`config.mk`:
```
export PLATFORM = ihp-sg13g2
export DESIGN_NAME = serial_add_ctrl
export DESIGN_NICKNAME = d
export VERILOG_FILES = /design/src/rtl/serial_add_pkg.sv /design/src/rtl/serial_fa_cell.sv /design/src/rtl/serial_add_ctrl.sv
export SDC_FILE = /design/constraint.sdc
export NUM_CORES = 1
export LEC_CHECK = 0
export BUFFER_PORTS_ARGS = -buffer_cell sg13g2_buf_2
export CORE_MARGIN = 25
export CORE_UTILIZATION = 54
export DETAILED_ROUTE_END_ITERATION = 12
export PLACE_DENSITY = 0.91
export SLEW_MARGIN = 30
export SYNTH_ARGS = -nofsm -noshare
export SYNTH_HDL_FRONTEND = slang
export SYNTH_SLANG_ARGS = --single-unit
```
`constraint.sdc`:
```
create_clock -name clk -period 2.45 [get_ports clk]
set_clock_uncertainty 0.15 [all_clocks]
set_input_delay 0.1225 -clock clk [delete_from_list [all_inputs] [get_ports clk]]
set_output_delay 0.1225 -clock clk [all_outputs]
set_load 0.05 [all_outputs]
```
`src/rtl/serial_add_pkg.sv`:
```
// Shared definitions for the bit-serial adder: FSM state encoding and default width.
package serial_add_pkg;

  localparam int ADD_WIDTH_DEFAULT = 8;

  typedef enum logic [1:0] {
    ST_IDLE = 2'd0,
    ST_ADD  = 2'd1,
    ST_DONE = 2'd2
  } state_e;

endpackage

```
`src/rtl/serial_fa_cell.sv`:
```
// Combinational 1-bit full adder built from two half adders and an OR gate.
module serial_fa_cell (
  input  logic a,
  input  logic b,
  input  logic cin,
  output logic s,
  output logic cout
);

  logic s1;
  logic c1;
  logic c2;

  // First half adder on the operand bits, second folds in the carry.
  always_comb begin
    s1   = a ^ b;
    c1   = a & b;
    s    = s1 ^ cin;
    c2   = s1 & cin;
    cout = c1 | c2;
  end

endmodule

```
`src/rtl/serial_add_ctrl.sv`:
```
// Bit-serial adder controller: one full-adder cell reused across WIDTH clocks,
// LSB first, with a start/busy/done handshake that allows back-to-back adds.
module serial_add_ctrl
  import serial_add_pkg::*;
#(
  parameter int WIDTH = ADD_WIDTH_DEFAULT
) (
  input  logic             clk,
  input  logic             rst,
  input  logic             start,
  input  logic [WIDTH-1:0] operand_a,
  input  logic [WIDTH-1:0] operand_b,
  input  logic             carry_in,
  output logic             busy,
  output logic             done,
  output logic [WIDTH-1:0] sum,
  output logic             carry_out
);

  localparam int CNT_W = $clog2(WIDTH);
  localparam logic [CNT_W-1:0] LAST_CNT = CNT_W'(WIDTH - 1);

  state_e           state_q, state_d;
  logic [WIDTH-1:0] a_sh_q;
  logic [WIDTH-1:0] b_sh_q;
  logic [WIDTH-1:0] acc_q;
  logic [WIDTH-1:0] acc_d;
  logic [WIDTH-1:0] sum_q;
  logic [CNT_W-1:0] cnt_q;
  logic             cy_q;
  logic             cout_q;

  logic load;
  logic step;
  logic last;
  logic fa_s;
  logic fa_cout;

  serial_fa_cell u_fa (
    .a    (a_sh_q[0]),
    .b    (b_sh_q[0]),
    .cin  (cy_q),
    .s    (fa_s),
    .cout (fa_cout)
  );

  // New result bit enters at the MSB so that after WIDTH steps the LSB sits at bit 0.
  assign acc_d = {fa_s, acc_q[WIDTH-1:1]};
  assign last  = (cnt_q == LAST_CNT);

  // State register.
  always_ff @(posedge clk) begin
    if (rst) state_q <= ST_IDLE;
    else     state_q <= state_d;
  end

  // Next-state logic and handshake outputs; start is only honoured in IDLE/DONE.
  always_comb begin
    state_d = state_q;
    load    = 1'b0;
    step    = 1'b0;
    busy    = 1'b0;
    done    = 1'b0;
    case (state_q)
      ST_IDLE: begin
        if (start) begin
          state_d = ST_ADD;
          load    = 1'b1;
        end
      end
      ST_ADD: begin
        busy = 1'b1;
        step = 1'b1;
        if (last) state_d = ST_DONE;
      end
      ST_DONE: begin
        done = 1'b1;
        if (start) begin
          state_d = ST_ADD;
          load    = 1'b1;
        end else begin
          state_d = ST_IDLE;
        end
      end
      default: state_d = ST_IDLE;
    endcase
  end

  // Datapath: operand capture, serial shift/add, and result update on the final bit.
  always_ff @(posedge clk) begin
    if (rst) begin
      a_sh_q <= '0;
      b_sh_q <= '0;
      acc_q  <= '0;
      cnt_q  <= '0;
      cy_q   <= 1'b0;
      sum_q  <= '0;
      cout_q <= 1'b0;
    end else if (load) begin
      a_sh_q <= operand_a;
      b_sh_q <= operand_b;
      cy_q   <= carry_in;
      cnt_q  <= '0;
      acc_q  <= '0;
    end else if (step) begin
      a_sh_q <= a_sh_q >> 1;
      b_sh_q <= b_sh_q >> 1;
      cy_q   <= fa_cout;
      acc_q  <= acc_d;
      cnt_q  <= cnt_q + CNT_W'(1);
      if (last) begin
        sum_q  <= acc_d;
        cout_q <= fa_cout;
      end
    end
  end

  assign sum       = sum_q;
  assign carry_out = cout_q;

endmodule

```
==> results of run 1 <==
[logic make-up after synthesis]
group / count (synthesis) / synth area share (%)
simple gates: 99 / 23.65
flops: 38 / 56.56
compound gates: 26 / 8.706
buf+inv: 12 / 4.796
mux: 7 / 3.859
xor+xnor: 5 / 2.205
other cells: 1 / 0.2205
[metal layers]
| metal | global-route usage (%) | routed length [um] | up-vias |
|---|---|---|---|
| Metal2 | 16.83 | 3858 | 727 |
| Metal4 | 0 | 204 | 0 |
| Metal1 | - | - | 804 |
| Metal3 | 7.224 | 2363 | 46 |
| Metal5 | 0 | 0 | - |
[power by group through the flow]
stage / Sequential (mW) / Combinational, mW / Clock, mW
floorplan: 0.888 / 0.0759 / 0
global placement: 0.891 / 0.0896 / 0
detailed placement: 0.892 / 0.0929 / 0
CTS: 0.882 / 0.111 / 0.279
global route: 0.884 / 0.128 / 0.306
finish: 0.883 / 0.117 / 0.277
[worst reg2reg max path, stage delays in order, from the launching register on]
cell and delay (ns):
dfrbpq_1 0.21, nand2b_1 0.25, buf_1 0.20, nand2_1 0.15, nor2_1 0.06, nor4_1 0.11
dlygate4sd3_1 0.41
[how the worst max path moves through the flow]
stage	slack [ns]	to	cells after the start	from
6_report	0.81	b_sh_q[5]$_SDFFE_PP0P_	6	state_q[0]$_SDFFE_PP0P_
5_1_grt	0.75	b_sh_q[5]$_SDFFE_PP0P_	6	state_q[0]$_SDFFE_PP0P_
4_1_cts	0.89	b_sh_q[5]$_SDFFE_PP0P_	6	state_q[0]$_SDFFE_PP0P_
3_5_place_dp	1.19	sum[4]$_SDFFE_PP0P_	6	state_q[0]$_SDFFE_PP0P_
3_3_place_gp	1.29	a_sh_q[2]$_SDFFE_PP0P_	6	state_q[0]$_SDFFE_PP0P_
2_1_floorplan	1.49	carry_out$_SDFFE_PP0P_	6	state_q[0]$_SDFFE_PP0P_
[placed cells by master, fill, tap and decap left out, types with 3 or more instances in the layout]
cell	netlist	routed
nor2_1	38	38
nand2_1	39	39
dfrbpq_1	38	38
tiehi	1	38
a21oi_1	14	14
buf_1	4	11
buf_4	2	9
xnor2_1	3	3
nor3_1	7	7
a21oi_2	8	8
buf_2	2	31
a22oi_1	4	4
mux2_1	7	7
nor4_1	5	5
dlygate4sd3_1	0	18
nand2b_1	3	3
[sequential cells by signal (all words and copies together), names as in the netlist]
register and cells:
a_sh_q 8, b_sh_q 8, sum 8, acc_q 7, cnt_q 3, state_q 2, carry_out 1, cy_q 1
[cell usage after synthesis]
cell	n
nor4_1	5
tiehi	1
nor3_1	7
nand2b_1	3
a22oi_1	4
nand2_1	39
xnor2_1	3
nand2b_2	1
dfrbpq_1	38
nor2b_1	1
nand3_1	2
xor2_1	2
a21oi_1	14
buf_2	2
nor2b_2	1
buf_4	2
or2_1	1
a21oi_2	8
nor2_1	38
inv_4	1
buf_8	3
nor2_2	1
mux2_1	7
buf_1	4
[repair_timing]
item                                   in CTS  in global routing
hold buffers                               18                  0
setup buffers                               0                  0
endpoints found under the hold margin      16                  0
[area by class of cell]
cell class                 count  share of cell area (%)
clock buffer                   9                   3.103
clock inverter                 2                  0.2586
inverter                       1                  0.2586
multi-input combinational    137                   30.04
sequential                    38                   44.22
tie                           38                   6.552
timing repair buffer          60                   15.56
==> impl_metrics.toml, run 1 <==
[clock_tree]
cts_root_buffer = "buf_4"
clockBufferDepth = 2
cts_sinks = 38
h-tree-depth = 3
cts_resized = 0
numCtsBuffers = 9
clk_pin_slew_ns = 0.04
clk_latency_ns = 0.23
cts_tree = "built"

[sta]
setup_ws_ns = 0.8078
drv_fanout = 0
setup_violations = 0
rsz0062_at_grt = "no"
tns_ns = 0
slew_violations = 0
min_period_over_period_pct = 67.03
fmax_ghz = 0.6089
finalCriticalPeriod_ns = 1.642
maxSlewHeadroom_pct = 90.43
hold_ws_ns = 0.04363
hold_viol = 0
worstMarginPinSlew_ns = 0.2399

[logic_synthesis]
syn_inst = 188
yosysUniqueCellTypes = 24
synth.area.top_cells = "dfrbpq_1, nand2_1, nor2_1, a21oi_1, mux2_1"
ys.warnings.count = 1
ys_seq_area_share_pct = 56.56
synth_area_leader_cell = "dfrbpq_1"
synth_area_um2 = 3291
yosys.area.top_type_share_pct = 56.56
synth_area_per_cell_um2 = 17.51
synth_seq_cells = 38

[global_routing]
grt_max_degree = 9
grt-ovfl-total = 0
antenna_found_initial = 0
grt_pass1_wl_um = 9907
first_global_vias = 1478
grtUsageTotal_pct = 5.717

[worst_hold_path]
whs_endpoint = "cy_q$_SDFFE_PP0P_"
hp-class = "primary input to register"
holdPathStages = 4
hold_start = "carry_in"

[layout]
synthToLayoutAreaGrowth_pct = 27.89
antenna_cells = 0
drive_gt1_share_pct = 18.25
final_area_um2 = 4209
fin_nets = 305
multiInputGateArea_um2 = 1265
fin_cells = 285
seq_area_um2 = 1862
finalCoreUtilization_pct = 72.05
fill_cells = 244

[critical_path]
required_ns = 2.41
rrSetupSlack_ns = 0.81
max_stage_delay_ns = 0.41
crit_buf_inv = 2
cpLargestDelayFamily = "buffers and inverters"
r2r_cells = 6
end_kind = "register"
slowest_stage = "dlygate4sd3_1"
crit_path_start_kind = "register"
worstPathCellList = "nand2b_1 -> buf_1 -> nand2_1 -> nor2_1 -> nor4_1 -> dlygate4sd3_1"
crit_arrival_ns = 1.60
path_max_fanout = 8
critPathKind = "register to register"
r2r-end = "b_sh_q[5]$_SDFFE_PP0P_"
regToRegStartpoint = "state_q[0]$_SDFFE_PP0P_"

[job]
maxCapViolations = 0

[floorplan]
coreArea_um2 = 5842
die-area_um2 = 16400
die_h_um = 128.1
io_pins = 31
initial_core_util_pct = 56.34
fp-row-count = 20
nWellTaps = 0
die_w_um = 128.1

[place]
post_dp_cell_area_um2 = 3774
place_ws_ns = 1.189
dp_hpwl_um = 4446
portBuffers = 30
numPlacedInstances = 256
routabilityCongestion = 0.4981

[routing]
viasPerCell = 5.533
routedWlPerCell_um = 22.55
dr.pass1.iters = 4
drc = 0
vias = 1577
ant_nets = 0
drt-total-wl_um = 6426
drtIter0Drc = 142

[power]
ir_drop_mv = 1.783
switchingPower_mw = 0.2144
swShare_pct = 16.79
comb_power_share_pct = 9.2
finalPower_mw = 1.277
p_int_mw = 1.062
power_density_nw_per_um2 = 303.3
p_leak_nw = 131.7
pwr-share-seq_pct = 69.2
pwr-share-clk_pct = 21.7

[status]
outcome = "completed"
No activity file was read; power rests on OpenSTA's default activity.
==> run 2: changes to the inputs <==
ABC_AREA = 1   (was unset)
CORE_UTILIZATION = 50   (was 54)
PLACE_DENSITY = 0.89   (was 0.91)
clock period = 1.5 ns   (was 2.45 ns; I/O delays follow)
==> run 2 against run 1 <==
Compared with the run above: register-to-register slack got worse by 0.73 ns; die area rose by 1.2%; via count fell by 5.0%; final cell count did not move; largest cell class unchanged; count of clock-buffer cells in the layout did not move; sequential power rose by 64%; cell area fell by 2.2%; wire length fell by 11%; core utilization fell by 2.4 points; first-iteration DRC count fell by 18%; maximum frequency rose by 15%; highest routed layer unchanged.
==> impl_metrics.toml, run 2 <==
[critical_path]
crit_path_start_kind = "register"
required_ns = 1.46
rrSetupSlack_ns = 0.08
regToRegStartpoint = "state_q[0]$_SDFFE_PP0P_"
critPathKind = "register to register"
end_kind = "register"
r2r_cells = 7
crit_arrival_ns = 1.38
r2r-end = "b_sh_q[6]$_SDFFE_PP0P_"
path_max_fanout = 8

[layout]
synthToLayoutAreaGrowth_pct = 32.52
drive_gt1_share_pct = 17.19
final_area_um2 = 4119
final_cell_mix = "dfrbpq_1, tiehi, o21ai_1"
fin_nets = 305
antenna_cells = 0

[job]
maxCapViolations = 0

[routing]
routedWlPerCell_um = 20.10
viasPerCell = 5.256
dr.pass1.iters = 4
drt-total-wl_um = 5728
drc = 0
ant_nets = 0
vias = 1498
drtIter0Drc = 117

[power]
ir_drop_mv = 4.627
pwr-share-clk_pct = 21.1
p_leak_nw = 139.4
pwr-share-seq_pct = 69.9
switchingPower_mw = 0.3383
finalPower_mw = 2.075
swShare_pct = 16.30
comb_power_share_pct = 8.9
power_density_nw_per_um2 = 503.8
p_int_mw = 1.736

[global_routing]
grtUsageTotal_pct = 5.216
first_global_vias = 1518
antenna_found_initial = 0
grt_pass1_wl_um = 9237
grt-ovfl-total = 0
grt_max_degree = 9

[logic_synthesis]
ys_seq_area_share_pct = 59.90
synth_area_leader_cell = "dfrbpq_1"
yosys.area.top_type_share_pct = 59.90
synth_area_um2 = 3108
synth_flop_cell = "dfrbpq_1"
synth_common_cells = "dfrbpq_1, o21ai_1, inv_1"
synth.area.top_cells = "dfrbpq_1, o21ai_1, a21oi_1, inv_1, nand2_1"
ys.warnings.count = 1
yosysUniqueCellTypes = 20
syn_inst = 184
synth_area_per_cell_um2 = 16.89
synth_seq_cells = 38
synth_most_common_cell = "dfrbpq_1"

[sta]
finalCriticalPeriod_ns = 1.423
worstMarginPinSlew_ns = 0.1934
tns_ns = 0
setup_violations = 0
rsz0062_at_grt = "no"
slew_violations = 0
min_period_over_period_pct = 94.89
hold_viol = 0
drv_fanout = 0
maxSlewHeadroom_pct = 92.29
fmax_ghz = 0.7026

[floorplan]
fp-row-count = 20
die_w_um = 128.8
die_h_um = 128.8
nWellTaps = 0
initial_core_util_pct = 52.55
coreArea_um2 = 5915
die-area_um2 = 16600
io_pins = 31

[place]
portBuffers = 30
post_dp_cell_area_um2 = 3681
routabilityCongestion = 0.4560
dp_hpwl_um = 4333

[worst_hold_path]
holdPathStages = 5
hp-class = "primary input to register"
whs_endpoint = "a_sh_q[3]$_SDFFE_PP0P_"
hold_start = "start"

[clock_tree]
clockBufferDepth = 2
cts_root_buffer = "buf_4"
h-tree-depth = 3
clk_pin_slew_ns = 0.04
clk_latency_ns = 0.22
cts_tree = "built"
cts_sinks = 38
numCtsBuffers = 9

[status]
outcome = "completed"
## run 2: cell count changes in the layout (fill, tap and decap cells not counted), sizes merged, moves of 3 or more
cell / previous run / this run
mux2: 7 / 0
a221oi: 0 / 5
nand3: 2 / 8
nor4: 5 / 0
o21ai: 0 / 33
nand2: 39 / 19
inv: 3 / 31
nor3: 7 / 2
xnor2: 3 / 0
nor2: 39 / 8
## run 2: cells by family after synthesis
group / count (synthesis) / share of synthesized area, %
DFF: 38 / 59.90
AOI/OAI and AO/OA: 66 / 20.43
buffers and inverters: 36 / 7.589
xor gates and xnor gates: 1 / 0.4670
and+or+nand+nor: 42 / 11.38
other: 1 / 0.2335
## run 2: layout make-up
class,instances,area [um2]
clock buffer,9,130.6
multi-input combinational,109,1003
fill,268,1796
timing repair buffer,60,655.0
tie,38,275.8
inverter,29,181.4
sequential,38,1862
clock inverter,2,10.89
## run 2: power groups by stage
stage / sequential [mW] / combinational, mW / clock, mW
2_1_floorplan: 1.46 / 0.106 / 0
3_3_place_gp: 1.46 / 0.147 / 0
3_5_place_dp: 1.47 / 0.151 / 0
4_1_cts: 1.45 / 0.180 / 0.453
5_1_grt: 1.45 / 0.207 / 0.494
6_report: 1.45 / 0.185 / 0.439
## run 2: layer usage
layer / GRT usage (%) / vias to the layer above / wire length [um]
Metal5: 0 / - / 0
Metal2: 14.80 / 640 / 3182
Metal4: 0 / 0 / 311
Metal3: 7.003 / 49 / 2234
Metal1: - / 809 / -
## run 2: how the worst max path moves through the flow
| stage | from | end | slack, ns | cells past startpoint |
|---|---|---|---|---|
| after floorplan | state_q[0]$_SDFFE_PP0P_ | b_sh_q[5]$_SDFFE_PP0P_ | 0.37 | 4 |
| after global placement | state_q[0]$_SDFFE_PP0P_ | busy | 0.34 | 5 |
| after detailed placement | state_q[0]$_SDFFE_PP0P_ | acc_q[3]$_SDFFE_PP0P_ | 0.27 | 6 |
| after CTS | state_q[0]$_SDFFE_PP0P_ | busy | 0.05 | 5 |
| after global routing | state_q[0]$_SDFFE_PP0P_ | b_sh_q[6]$_SDFFE_PP0P_ | 0.02 | 7 |
| final | state_q[0]$_SDFFE_PP0P_ | b_sh_q[6]$_SDFFE_PP0P_ | 0.08 | 7 |
## run 2: timing repair
item                       4_1_cts  5_1_grt
hold endpoints to repair        19        0
hold buffers                    18        0
setup endpoints to repair        0        1
setup buffers                    0        0
gates resized for setup          0        1
## run 2: through the flow
stage	setup slack [ns]	instances	utilization [%]	hold WS, ns
after floorplan	0.3746	221	-	-0.02228
after global placement	0.3420	256	62.24	0.1087
after detailed placement	0.2693	256	62.24	0.1092
after CTS	0.05311	285	69.60	0.05009
after global routing	0.01837	285	69.63	0.07278
final	0.07663	285	69.63	0.06964
## run 2: worst max-delay path, cell delays in order, from the launching register on
cell,delay [ns]
dfrbpq_1,0.21
nand2_2,0.13
inv_8,0.05
nor2_2,0.07
buf_1,0.16
nand2_1,0.08
a21oi_1,0.08
dlygate4sd3_1,0.37
